This run uses the IHP SG13G2 PDK with a modified .lib file. The gates' delay, capacitance and power values were changed, so the results differ from those of the original IHP SG13G2. The other PDK files (.lef, .gds, wire RC) are unchanged.

===== config.mk =====
export PLATFORM = ihp-sg13g2
export DESIGN_NAME = gate_sweep_ctrl
export DESIGN_NICKNAME = d
export VERILOG_FILES = /design/src/rtl/gate_sweep_pkg.sv /design/src/rtl/sweep_timer.sv /design/src/rtl/gate_sweep_ctrl.sv
export SDC_FILE = /design/constraint.sdc
export NUM_CORES = 1
export LEC_CHECK = 0
export BUFFER_PORTS_ARGS = -buffer_cell sg13g2_buf_2
export CORE_AREA = 24 24 87 90
export DETAILED_ROUTE_END_ITERATION = 16
export DIE_AREA = 0 0 111 114
export GPL_TIMING_DRIVEN = 0
export LIB_FILES = /design/modified/sg13g2_stdcell_typ_1p20V_25C.lib
export PLACE_DENSITY = 0.76
export SLEW_MARGIN = 10
export SYNTH_ARGS = -nofsm -noshare
export SYNTH_HDL_FRONTEND = slang
export SYNTH_HIERARCHICAL = 1
export SYNTH_SLANG_ARGS = --single-unit

===== constraint.sdc =====
create_clock -name clk -period 2.58 [get_ports clk]
set_clock_uncertainty 0.15 [all_clocks]
set_input_delay 0.516 -clock clk [delete_from_list [all_inputs] [get_ports clk]]
set_output_delay 0.516 -clock clk [all_outputs]
set_load 0.05 [all_outputs]

===== src/rtl/gate_sweep_pkg.sv =====
// Purpose: shared types and constants for the two-input gate sweep controller.
// Latency: n/a (package only).
// Backpressure: n/a (package only).
package gate_sweep_pkg;

  typedef enum logic [1:0] {
    ST_IDLE   = 2'd0,
    ST_HOLD   = 2'd1,
    ST_FINISH = 2'd2
  } state_t;

  // Width of the settle counter; covers SETTLE_CYCLES 0..15.
  localparam int CNT_W = 4;

  // Gray-ordered input vectors {inp1,inp2}: entry 0 in the low bits -> 00, 01, 11, 10.
  localparam logic [7:0] VEC_ORDER = {2'b10, 2'b11, 2'b01, 2'b00};

  // Returns the {inp1,inp2} pair for sweep step idx.
  function automatic logic [1:0] vec_at(input logic [1:0] idx);
    return VEC_ORDER[{idx, 1'b0} +: 2];
  endfunction

endpackage


===== src/rtl/sweep_timer.sv =====
// Purpose: settle down-counter with load, decrement and zero flag.
// Latency: load/decrement take effect on the next rising edge; zero flag is combinational from the count.
// Backpressure: none; load has priority over decrement, decrement stops at zero.
module sweep_timer
  import gate_sweep_pkg::*;
(
  input  logic             clk,
  input  logic             rst_n,
  input  logic             i_load,
  input  logic [CNT_W-1:0] i_load_val,
  input  logic             i_dec,
  output logic             o_zero
);

  logic [CNT_W-1:0] r_count;

  // Counter register: reload on request, otherwise count down to zero and stay there.
  always_ff @(posedge clk) begin
    if (!rst_n) begin
      r_count <= '0;
    end else if (i_load) begin
      r_count <= i_load_val;
    end else if (i_dec && (r_count != '0)) begin
      r_count <= r_count - 1'b1;
    end
  end

  assign o_zero = (r_count == '0);

endmodule


===== src/rtl/gate_sweep_ctrl.sv =====
// Purpose: drives a 2-input gate through 00,01,11,10 and compares its output to an expected truth table.
// Latency: done pulses 4*(SETTLE_CYCLES+1)+... i.e. at edge k+4*(SETTLE_CYCLES+1) after the start edge k.
// Backpressure: start is only accepted in IDLE; requests while busy or finishing are dropped.
module gate_sweep_ctrl
  import gate_sweep_pkg::*;
#(
  parameter int SETTLE_CYCLES = 2
) (
  input  logic       clk,
  input  logic       rst_n,
  input  logic       start,
  input  logic [3:0] expect_func,
  output logic       gate_inp1,
  output logic       gate_inp2,
  input  logic       gate_out,
  output logic       busy,
  output logic       done,
  output logic       pass,
  output logic [2:0] err_count,
  output logic [3:0] fail_vec
);

  localparam logic [CNT_W-1:0] SETTLE_LD = CNT_W'(SETTLE_CYCLES);

  state_t     r_state;
  state_t     w_state_nxt;
  logic       w_accept;
  logic       w_sample;
  logic       w_busy;
  logic       w_done;
  logic       w_last;
  logic       w_tmr_zero;
  logic       w_mis;
  logic [2:0] w_err_nxt;
  logic [1:0] w_vec_nxt;

  logic       r_inp1;
  logic       r_inp2;
  logic [3:0] r_exp;
  logic [1:0] r_idx;
  logic [2:0] r_err;
  logic [3:0] r_fail;
  logic       r_pass;

  // Settle timer: reloaded on start and at every sample, counts down while holding a vector.
  sweep_timer u_timer (
    .clk        (clk),
    .rst_n      (rst_n),
    .i_load     (w_accept | w_sample),
    .i_load_val (SETTLE_LD),
    .i_dec      (w_busy),
    .o_zero     (w_tmr_zero)
  );

  assign w_last    = (r_idx == 2'd3);
  assign w_mis     = (gate_out != r_exp[{r_inp1, r_inp2}]);
  // The sweep has four vectors, so the count cannot pass 4; hold there anyway rather than wrap.
  assign w_err_nxt = (r_err == 3'd4) ? r_err : (r_err + {2'b00, w_mis});
  assign w_vec_nxt = vec_at(r_idx + 2'd1);

  // State register.
  always_ff @(posedge clk) begin
    if (!rst_n) begin
      r_state <= ST_IDLE;
    end else begin
      r_state <= w_state_nxt;
    end
  end

  // Next-state logic and per-state strobes.
  always_comb begin
    w_state_nxt = r_state;
    w_accept    = 1'b0;
    w_sample    = 1'b0;
    w_busy      = 1'b0;
    w_done      = 1'b0;
    case (r_state)
      ST_IDLE: begin
        if (start) begin
          w_accept    = 1'b1;
          w_state_nxt = ST_HOLD;
        end
      end
      ST_HOLD: begin
        w_busy = 1'b1;
        if (w_tmr_zero) begin
          w_sample = 1'b1;
          if (w_last) begin
            w_state_nxt = ST_FINISH;
          end
        end
      end
      ST_FINISH: begin
        w_done      = 1'b1;
        w_state_nxt = ST_IDLE;
      end
      default: begin
        w_state_nxt = ST_IDLE;
      end
    endcase
  end

  // Sweep datapath: vector drive, expected-table latch, and result accumulation.
  always_ff @(posedge clk) begin
    if (!rst_n) begin
      r_inp1 <= 1'b0;
      r_inp2 <= 1'b0;
      r_exp  <= '0;
      r_idx  <= '0;
      r_err  <= '0;
      r_fail <= '0;
      r_pass <= 1'b0;
    end else if (w_accept) begin
      r_exp  <= expect_func;
      r_idx  <= '0;
      r_err  <= '0;
      r_fail <= '0;
      r_inp1 <= 1'b0;
      r_inp2 <= 1'b0;
    end else if (w_sample) begin
      if (w_mis) begin
        r_fail[{r_inp1, r_inp2}] <= 1'b1;
      end
      r_err <= w_err_nxt;
      r_idx <= r_idx + 2'd1;
      if (w_last) begin
        r_inp1 <= 1'b0;
        r_inp2 <= 1'b0;
        r_pass <= (w_err_nxt == 3'd0);
      end else begin
        r_inp1 <= w_vec_nxt[1];
        r_inp2 <= w_vec_nxt[0];
      end
    end
  end

  assign gate_inp1 = r_inp1;
  assign gate_inp2 = r_inp2;
  assign busy      = w_busy;
  assign done      = w_done;
  assign pass      = r_pass;
  assign err_count = r_err;
  assign fail_vec  = r_fail;

endmodule


===== ihp-sg13g2_excerpts/config.mk =====
# From ihp-sg13g2/config.mk (excerpt)
# A value set with ?= is a default, which the design's own settings replace.
export DONT_USE_CELLS += \
sg13g2_lgcp_1 \
sg13g2_sighold \
sg13g2_slgcp_1 \
sg13g2_dfrbp_2
export IO_PLACER_V ?= Metal2
export IO_PLACER_H ?= Metal3
export MIN_ROUTING_LAYER    ?= Metal2
export MAX_ROUTING_LAYER    ?= Metal5

===== ihp-sg13g2_excerpts/tech.lef =====
# From ihp-sg13g2/lef/sg13g2_tech.lef (excerpt)
LAYER Metal2
  TYPE ROUTING ;
  DIRECTION VERTICAL ;
  PITCH 0.48 ;
  WIDTH 0.20 ;
END Metal2
LAYER Metal3
  TYPE ROUTING ;
  DIRECTION HORIZONTAL ;
  PITCH 0.42 ;
  WIDTH 0.20 ;
END Metal3
LAYER Metal4
  TYPE ROUTING ;
  DIRECTION VERTICAL ;
  PITCH 0.48 ;
  WIDTH 0.20 ;
END Metal4
LAYER Metal5
  TYPE ROUTING ;
  DIRECTION HORIZONTAL ;
  PITCH 0.42 ;
  WIDTH 0.20 ;
END Metal5
# From ihp-sg13g2/lef/sg13g2_stdcell.lef (excerpt)
SITE CoreSite
  CLASS CORE ;
  SIZE 0.48 BY 3.78 ;
END CoreSite

===== ihp-sg13g2_excerpts/setRC.tcl =====
# From ihp-sg13g2/setRC.tcl (excerpt)
# Resistance in kohm and capacitance in pF, per um of wire. Final timing uses extracted values instead.
set_layer_rc -layer Metal2 -resistance 2.53519E-03 -capacitance 1.69121E-04
set_layer_rc -layer Metal3 -resistance 1.54329E-03 -capacitance 1.82832E-04
set_layer_rc -layer Metal4 -resistance 6.31424E-04 -capacitance 1.66454E-04
set_layer_rc -layer Metal5 -resistance 6.84051E-04 -capacitance 8.57431E-05
set_wire_rc -signal -resistance 2.07259E-03 -capacitance 1.73072E-04
set_wire_rc -clock -resistance 2.48603E-03 -capacitance 1.44812E-04

===== ihp-sg13g2_excerpts/modified/cells.lib =====
/* modified .lib (not the original values) */
/* Excerpt of the modified library that the flow read. Cells: for some kinds of gate, the type with
   the most total area after synthesis. Some cells of the worst setup path after synthesis are
   included. Delay tables are given for some arcs of that path, cut to the rows and columns near its
   slews and loads. The other tables are samples, cut to their first index points. Other cells,
   attributes and tables are omitted. */
/* /design/modified/sg13g2_stdcell_typ_1p20V_25C.lib (modified) */
library (sg13g2_stdcell_typ_1p20V_25C) {
  delay_model : table_lookup;
  capacitive_load_unit (1,pf);
  leakage_power_unit : "1pW";
  time_unit : "1ns";
  voltage_unit : "1V";
  nom_voltage : 1.2;
  power_lut_template (POWER_7x7ds1) {
    variable_1 : input_transition_time;
    variable_2 : total_output_net_capacitance;
  }
  lu_table_template (TIMING_DELAY_7x7ds1) {
    variable_1 : input_net_transition;
    variable_2 : total_output_net_capacitance;
  }
  power_lut_template (passive_POWER_7x1ds1) {
    variable_1 : input_transition_time;
  }
  cell (sg13g2_a21oi_1) {
    area : 9.072;
    cell_leakage_power : 96.1607;
    pin (Y) {
      direction : "output";
      function : "!((A1*A2)+B1)";
      max_capacitance : 0.3;
      timing () {
        related_pin : "A1";
        timing_sense : negative_unate;
        timing_type : combinational;
        cell_rise (TIMING_DELAY_7x7ds1) {
          index_1 ("0.0186, 0.0966");
          index_2 ("0.001, 0.0234, 0.039");
          values ( \
            "0.0516012, 0.196573, 0.29561", \
            "0.0799126, 0.232278, 0.331781" \
          );
        }
      }
      internal_power () {
        related_pin : "B1";
        rise_power (POWER_7x7ds1) {
          index_1 ("0.0186, 0.0966, 0.174");
          index_2 ("0.001, 0.0234");
          values ( \
            "0.00127877, 0.00153391", \
            "0.00124488, 0.00139201", \
            "0.00133269, 0.00134835" \
          );
        }
      }
    }
    pin (A1) {
      direction : "input";
      capacitance : 0.00424963;
    }
    pin (A2) {
      direction : "input";
      capacitance : 0.00429978;
    }
    pin (B1) {
      direction : "input";
      capacitance : 0.00405839;
    }
  }
  cell (sg13g2_and2_1) {
    area : 9.072;
    cell_leakage_power : 134.858;
    pin (X) {
      direction : "output";
      function : "(A*B)";
      max_capacitance : 0.3;
      timing () {
        related_pin : "A";
        timing_sense : positive_unate;
        timing_type : combinational;
        cell_rise (TIMING_DELAY_7x7ds1) {
          index_1 ("0.0186, 0.0966, 0.174");
          index_2 ("0.001, 0.0234");
          values ( \
            "0.0987833, 0.201272", \
            "0.146746, 0.250685", \
            "0.17822, 0.283391" \
          );
        }
      }
    }
    pin (A) {
      direction : "input";
      capacitance : 0.0033816;
    }
    pin (B) {
      direction : "input";
      capacitance : 0.00337304;
    }
  }
  cell (sg13g2_buf_4) {
    area : 14.5152;
    cell_leakage_power : 205.786;
    pin (X) {
      direction : "output";
      function : "A";
      max_capacitance : 1.2;
      timing () {
        related_pin : "A";
        timing_sense : positive_unate;
        timing_type : combinational;
        cell_rise (TIMING_DELAY_7x7ds1) {
          index_1 ("0.0186, 0.0966, 0.174");
          index_2 ("0.001, 0.0936, 0.156");
          values ( \
            "0.083618, 0.172837, 0.224783", \
            "0.132823, 0.223438, 0.275113", \
            "0.167641, 0.261174, 0.31265" \
          );
        }
      }
    }
    pin (A) {
      direction : "input";
      capacitance : 0.0039613;
    }
  }
  cell (sg13g2_dfrbpq_1) {
    area : 48.9888;
    cell_leakage_power : 372.677;
    pin (Q) {
      direction : "output";
      function : "IQ";
      max_capacitance : 0.3;
      timing () {
        related_pin : "CLK";
        timing_sense : non_unate;
        timing_type : rising_edge;
        cell_rise (TIMING_DELAY_7x7ds1) {
          index_1 ("0.0186, 0.0966");
          index_2 ("0.001, 0.0234");
          values ( \
            "0.273546, 0.387723", \
            "0.339295, 0.454479" \
          );
        }
      }
    }
    pin (CLK) {
      direction : "input";
      capacitance : 0.0034621;
      internal_power () {
        rise_power (passive_POWER_7x1ds1) {
          index_1 ("0.0186, 0.0966, 0.174");
          values ( \
            "0.00983165, 0.00948784, 0.00951134" \
          );
        }
      }
    }
    pin (D) {
      direction : "input";
      capacitance : 0.00177452;
    }
    pin (RESET_B) {
      direction : "input";
      capacitance : 0.00635832;
    }
    ff (IQ,IQN) {
      clear : "RESET_B'";
      clocked_on : "CLK";
      next_state : "D";
    }
  }
  cell (sg13g2_inv_1) {
    area : 5.4432;
    cell_leakage_power : 54.1828;
    pin (Y) {
      direction : "output";
      function : "!(A)";
      max_capacitance : 0.3;
      timing () {
        related_pin : "A";
        timing_sense : negative_unate;
        timing_type : combinational;
        cell_rise (TIMING_DELAY_7x7ds1) {
          index_1 ("0.0186, 0.0966");
          index_2 ("0.001, 0.0234, 0.039");
          values ( \
            "0.0213873, 0.0882928, 0.133262", \
            "0.0414267, 0.132474, 0.179236" \
          );
        }
      }
    }
    pin (A) {
      direction : "input";
      capacitance : 0.00278143;
    }
  }
  cell (sg13g2_mux2_1) {
    area : 18.144;
    cell_leakage_power : 211.852;
    pin (X) {
      direction : "output";
      function : "(!S*A0)+(S*A1)";
      max_capacitance : 0.3;
      timing () {
        related_pin : "A0";
        timing_sense : positive_unate;
        timing_type : combinational;
        cell_rise (TIMING_DELAY_7x7ds1) {
          index_1 ("0.0186, 0.0966, 0.174");
          index_2 ("0.001, 0.0234");
          values ( \
            "0.099536, 0.188509", \
            "0.144279, 0.233672", \
            "0.174726, 0.265244" \
          );
        }
      }
      internal_power () {
        related_pin : "S";
        rise_power (POWER_7x7ds1) {
          index_1 ("0.0186, 0.0966");
          index_2 ("0.001, 0.0234");
          values ( \
            "0.00762449, 0.00794419", \
            "0.00754776, 0.00785125" \
          );
        }
      }
    }
    pin (A0) {
      direction : "input";
      capacitance : 0.00350349;
    }
    pin (A1) {
      direction : "input";
      capacitance : 0.00363461;
    }
    pin (S) {
      direction : "input";
      capacitance : 0.00636339;
    }
  }
  cell (sg13g2_nand2b_2) {
    area : 14.5152;
    pin (Y) {
      direction : "output";
      function : "!(!A_N*B)";
      max_capacitance : 0.6;
      timing () {
        related_pin : "B";
        timing_sense : negative_unate;
        timing_type : combinational;
        cell_fall (TIMING_DELAY_7x7ds1) {
          index_1 ("0.6408, 1.263, 2.5074");
          index_2 ("0.001, 0.0468");
          values ( \
            "0.16348, 0.572558", \
            "0.217137, 0.772203", \
            "0.294548, 1.04245" \
          );
        }
      }
    }
    pin (A_N) {
      direction : "input";
      capacitance : 0.00215569;
    }
    pin (B) {
      direction : "input";
      capacitance : 0.00550335;
    }
  }
  cell (sg13g2_nand3_1) {
    area : 9.072;
    cell_leakage_power : 72.3634;
    pin (Y) {
      direction : "output";
      function : "!(A*B*C)";
      max_capacitance : 0.3;
    }
    pin (A) {
      direction : "input";
      capacitance : 0.00282217;
    }
    pin (B) {
      direction : "input";
      capacitance : 0.0029493;
    }
    pin (C) {
      direction : "input";
      capacitance : 0.00291959;
    }
  }
  cell (sg13g2_nor2_1) {
    area : 7.2576;
    cell_leakage_power : 87.8989;
    pin (Y) {
      direction : "output";
      function : "!(A+B)";
      max_capacitance : 0.3;
    }
    pin (A) {
      direction : "input";
      capacitance : 0.00343597;
    }
    pin (B) {
      direction : "input";
      capacitance : 0.00329854;
    }
  }
  cell (sg13g2_nor2b_1) {
    area : 9.072;
    pin (Y) {
      direction : "output";
      function : "!(A+!B_N)";
      max_capacitance : 0.3;
      timing () {
        related_pin : "B_N";
        timing_sense : positive_unate;
        timing_type : combinational;
        cell_rise (TIMING_DELAY_7x7ds1) {
          index_1 ("0.0966, 0.174");
          index_2 ("0.0648, 0.108");
          values ( \
            "0.856033, 1.30341", \
            "0.895302, 1.34297" \
          );
        }
      }
    }
    pin (A) {
      direction : "input";
      capacitance : 0.00330353;
    }
    pin (B_N) {
      direction : "input";
      capacitance : 0.0025605;
    }
  }
  cell (sg13g2_nor4_1) {
    area : 10.8864;
    pin (Y) {
      direction : "output";
      function : "!(A+B+C+D)";
      max_capacitance : 0.3;
      timing () {
        related_pin : "D";
        timing_sense : negative_unate;
        timing_type : combinational;
        cell_rise (TIMING_DELAY_7x7ds1) {
          index_1 ("0.174, 0.3294, 0.6408");
          index_2 ("0.001, 0.0234");
          values ( \
            "0.206527, 0.707872", \
            "0.256012, 0.811681", \
            "0.327562, 0.996777" \
          );
        }
      }
    }
    pin (A) {
      direction : "input";
      capacitance : 0.00337503;
    }
    pin (B) {
      direction : "input";
      capacitance : 0.00339339;
    }
    pin (C) {
      direction : "input";
      capacitance : 0.00335873;
    }
    pin (D) {
      direction : "input";
      capacitance : 0.00320083;
    }
  }
  cell (sg13g2_o21ai_1) {
    area : 9.072;
    cell_leakage_power : 81.0496;
    pin (Y) {
      direction : "output";
      function : "!((A1+A2)*B1)";
      max_capacitance : 0.3;
      timing () {
        related_pin : "A1";
        timing_sense : negative_unate;
        timing_type : combinational;
        cell_rise (TIMING_DELAY_7x7ds1) {
          index_1 ("0.0186, 0.0966");
          index_2 ("0.001, 0.0234, 0.039");
          values ( \
            "0.106278, 0.355567, 0.526265", \
            "0.151604, 0.407091, 0.578238" \
          );
        }
      }
    }
    pin (A1) {
      direction : "input";
      capacitance : 0.00411329;
    }
    pin (A2) {
      direction : "input";
      capacitance : 0.00407553;
    }
    pin (B1) {
      direction : "input";
      capacitance : 0.00391575;
    }
  }
  cell (sg13g2_or3_2) {
    area : 14.5152;
    cell_leakage_power : 184.016;
    pin (X) {
      direction : "output";
      function : "(A+B+C)";
      max_capacitance : 0.6;
      timing () {
        related_pin : "A";
        timing_sense : positive_unate;
        timing_type : combinational;
        cell_rise (TIMING_DELAY_7x7ds1) {
          index_1 ("0.0186, 0.0966");
          index_2 ("0.001, 0.0468");
          values ( \
            "0.0759581, 0.151089", \
            "0.12061, 0.196461" \
          );
        }
      }
    }
    pin (A) {
      direction : "input";
      capacitance : 0.00361997;
    }
    pin (B) {
      direction : "input";
      capacitance : 0.00353016;
    }
    pin (C) {
      direction : "input";
      capacitance : 0.00335539;
    }
  }
  cell (sg13g2_tiehi) {
    area : 7.2576;
    cell_leakage_power : 60.9694;
    pin (L_HI) {
      direction : "output";
      function : "1";
    }
  }
  cell (sg13g2_xor2_1) {
    area : 14.5152;
    cell_leakage_power : 192.21;
    pin (X) {
      direction : "output";
      function : "(A^B)";
      max_capacitance : 0.3;
      timing () {
        related_pin : "A";
        timing_sense : non_unate;
        timing_type : combinational;
        cell_rise (TIMING_DELAY_7x7ds1) {
          index_1 ("0.0186, 0.0966, 0.174");
          index_2 ("0.001, 0.0234");
          values ( \
            "0.0546154, 0.17732", \
            "0.0812258, 0.208103", \
            "0.0975105, 0.234016" \
          );
        }
      }
    }
    pin (A) {
      direction : "input";
      capacitance : 0.00672197;
    }
    pin (B) {
      direction : "input";
      capacitance : 0.00600866;
    }
  }
}

Results with the modified .lib:
The excerpt's cells in the synthesized netlist
- cells by type (cell ; number ; total area (um^2)):
    dfrbpq_1 ; 21 ; 1028.8
    mux2_1 ; 6 ; 108.9
    a21oi_1 ; 11 ; 99.8
    o21ai_1 ; 9 ; 81.6
    and2_1 ; 7 ; 63.5
    nor2_1 ; 8 ; 58.1
    nand3_1 ; 6 ; 54.4
    nor2b_1 ; 5 ; 45.4
    inv_1 ; 7 ; 38.1
    or3_2 ; 2 ; 29.0
    xor2_1 ; 2 ; 29.0
    buf_4 ; 1 ; 14.5
    nand2b_2 ; 1 ; 14.5
    tiehi ; 2 ; 14.5
    nor4_1 ; 1 ; 10.9
    types not in the excerpt (17) ; 27 ; 333.8
    all cells ; 116 ; 2024.9

Worst setup path after synthesis, arc by arc
OpenSTA, ideal clock, no wires.
- kind: register to register
- clock arrival at the launching flip-flop: 0.0000 ns
- arcs (cell ; arc ; edges ; slew at the input (ns) ; load capacitance (pF) ; arc delay (ns) ; arrival at the output (ns)):
    dfrbpq_1 ; CLK->Q ; rise->rise ; 0.0000 ; 0.0153 ; 0.3304 ; 0.3304
    nor2b_1 ; B_N->Y ; rise->rise ; 0.1258 ; 0.0683 ; 0.9068 ; 1.2372
    nand2b_2 ; B->Y ; rise->fall ; 1.0231 ; 0.0137 ; 0.3352 ; 1.5724
    nor4_1 ; D->Y ; fall->rise ; 0.2939 ; 0.0034 ; 0.3030 ; 1.8754
    nor3_1 ; B->Y ; rise->fall ; 0.2809 ; 0.0018 ; 0.1615 ; 2.0370
- arrival time: 2.0370 ns
- required time: 2.1651 ns
- path slack: 0.1282 ns

Results with the modified .lib:
==> summary.txt <==
Clock tree
  • H-tree levels: 2
  • Reg clk slew, reported paths: 0.09 ns
  • Hold Buf Count CTS: 0
  • Clk root buf: buf_2
  • CTS tree: built
  • Num CTS Buffers: 5
  • Clk buf depth: 2
  • Worst skew pair latency: 0.24 ns
  • CTS Sinks: 21

STA
  • RSZ-0062 raised after global routing: no
  • Slew headroom: 79.2%
  • Final worst slack: 0.251 ns
  • Final setup vio count: 0
  • Final Hold Vio Count: 0
  • Slew Limit Fails: 0
  • Fmax: 0.429 GHz
  • Max-fanout violation count: 0
  • Worst Tran Pin Value: 0.522 ns
  • Final min period: 2.33 ns
  • Tcrit/Tclk final: 90.3%

Die
  • Core area: 0.00380 mm²
  • Die Y: 114 µm
  • Std-Cell Rows: 16
  • Initial Util: 53.2%
  • # Taps: 0
  • DIE AREA: 0.0127 mm²
  • Ports: 20
  • Horiz. Die Dim: 111 µm

Detailed routing
  • ANT nets after route: 0
  • Wl on Metal2: 1910 µm
  • DR WL/cell: 21.6 µm
  • 1st-iter DRT viols: 86
  • Vias per cell: 5.42
  • Metal3 WL: 1640 µm
  • DR vias: 910
  • Drt pass-1 iters: 4
  • DRC violations left: 0
  • Wirelength, routed: 3630 µm
  • Metal4 WL: 85 µm

Setup path
  • Critical path fanouts, max: 8
  • FF-to-FF Start: u_timer/r_count[0]
  • Critical Path AT: 2.13 ns
  • Flop2flop setup slack: 0.25 ns
  • Crit path kind: flip-flop to flip-flop
  • CP Capture Type: flip-flop
  • Worst EP required: 2.38 ns
  • Reg2reg end: u_timer/r_count[2]
  • R2R depth: 7
  • Startpoint type of the worst setup path: flip-flop

Pwr
  • Max VDD drop: 2050 µV
  • Overall power: 0.617 mW
  • Power per standard cell area: 248 mW/mm²
  • Pleak: 89.4 nW

Logic synthesis
  • Yosys reg bits: 21
  • Netlist cell types: 32
  • Syn. warnings: 4
  • Register area share after synthesis: 50.8%
  • Leading register cell type out of synthesis: dfrbpq_1
  • Mapped Area: 0.00202 mm²
  • Average size of a mapped cell: 17.5 µm²
  • Syn Inst Count: 116

Placement
  • Final HPWL DP: 2760 µm
  • Dpl ws: -0.0476 ns
  • IO Port Bufs: 19
  • Final RePlAce weighted congestion: 0.497

Final layout
  • # diodes: 0
  • Most frequent cells in the layout: 25 x buf_2, 22 x tiehi, 21 x dfrbpq_1
  • Nets: 175
  • Area grow syn2layout: 22.8%
  • Layout Utilization: 65.4%
  • Most common cell after layout, fill and taps aside: buf_2
  • Filler cell count: 197
  • Share of cells above drive strength 1: 24.4%

Global routing
  • Initial antenna violation count: 0
  • Vias in the first global route: 940
  • Global-route wire length before repair: 5900 µm
  • Pin count of the biggest net entering global routing: 9
  • Total gr overflow: 0
  • Total track usage: 4.43%

Hold path
  • Hold Crit Depth: 2
  • Hold endpoint: fail_vec[0]
  • Min-delay src: fail_vec[0]
  • HP Class: flip-flop to flip-flop

Flow run
  • Max cap viols: 0

Run status
  • Outcome: finished, final reports clean
-- metal layers --
metal,vias up,GRT usage [%],share of wire [%]
Metal4,0,0,2.3
Metal3,19,7.10,45
Metal5,-,0,0
Metal1,491,-,-
Metal2,400,11.1,53
-- power breakdown --
group	internal, mW	switching, mW
registers	0.403	0.0113
clock network	0.0473	0.0813
logic	0.0250	0.0487
-- per-stage QoR --
stage                     instance area [µm²]  std cells  TNS (ns)  hold slack, ns
after floorplan                          2180        138         0           0.375
after global placement                   2360        157         0           0.308
after detailed placement                 2370        159   -0.0476           0.321
after CTS                                2470        168         0           0.364
after global routing                     2490        168         0           0.408
final                                    2490        168         0           0.355
-- critical path, stage by stage, from the launching register on --
cell      delay, ns
dfrbpq_1       0.42
nor4_2         0.35
nand3b_1       0.23
buf_1          0.24
nand2b_2       0.20
or2_1          0.12
a21oi_1        0.06
nor3_1         0.26
-- synthesized netlist by cell type, types with 2 or more instances --
master	count	area, µm²
nor2b_1	5	45.4
a21oi_1	11	99.8
inv_1	7	38.1
or3_2	2	29.0
mux2_1	6	109
dfrbpq_1	21	1030
xor2_1	2	29.0
tiehi	2	14.5
nor2_1	8	58.1
nand2b_1	2	18.1
nand2_1	4	29.0
nor3_1	3	27.2
o21ai_1	9	81.6
and2_1	7	63.5
nand3_1	6	54.4
nand3b_1	3	38.1
or2_1	2	18.1
nor3_2	2	32.7
-- sequential cells by signal, summed over array words and instances, names as in the netlist --
signal	count
fail_vec	4
r_exp	4
u_timer/r_count	4
err_count	3
r_state	2
gate_inp1	1
gate_inp2	1
pass	1
r_idx	1
-- worst max-delay path by stage --
stage	to	cells past startpoint	start	slack, ns
floorplan	u_timer/r_count[2]	4	r_state[0]	0.13
global route	u_timer/r_count[2]	7	r_state[0]	0.02
global placement	u_timer/r_count[2]	7	u_timer/r_count[1]	0.07
detailed placement	u_timer/r_count[2]	6	u_timer/r_count[1]	-0.05
finish	u_timer/r_count[2]	7	u_timer/r_count[0]	0.25
CTS	u_timer/r_count[2]	6	r_state[0]	0.06
-- final cells by class --
class,instances,area [µm²],share of cell area (%)
sequential,21,1030,41.4
multi-input combinational,82,925,37.2
timing repair buffer,22,194,7.80
tie,25,181,7.29
clock buffer,8,88.9,3.57
inverter,7,38.1,1.53
buffer,3,30.8,1.24
-- kinds of logic after synthesis --
group | share of synthesized area [%]
and+or+nand+nor | 24.7
xor gates and xnor gates | 2.15
AOI/OAI and AO/OA | 9.59
muxes | 8.24
other | 1.08
buffers and inverters | 3.41
DFF | 50.8
-- what timing repair did --
action                                  CTS  global route
endpoints found under the setup margin    1             2
gates cloned                              0             0
gates resized for setup                   0             3
setup buffers                             1             0
pin swaps                                 1             0
Note: power is estimated with default switching activity, not from simulation.
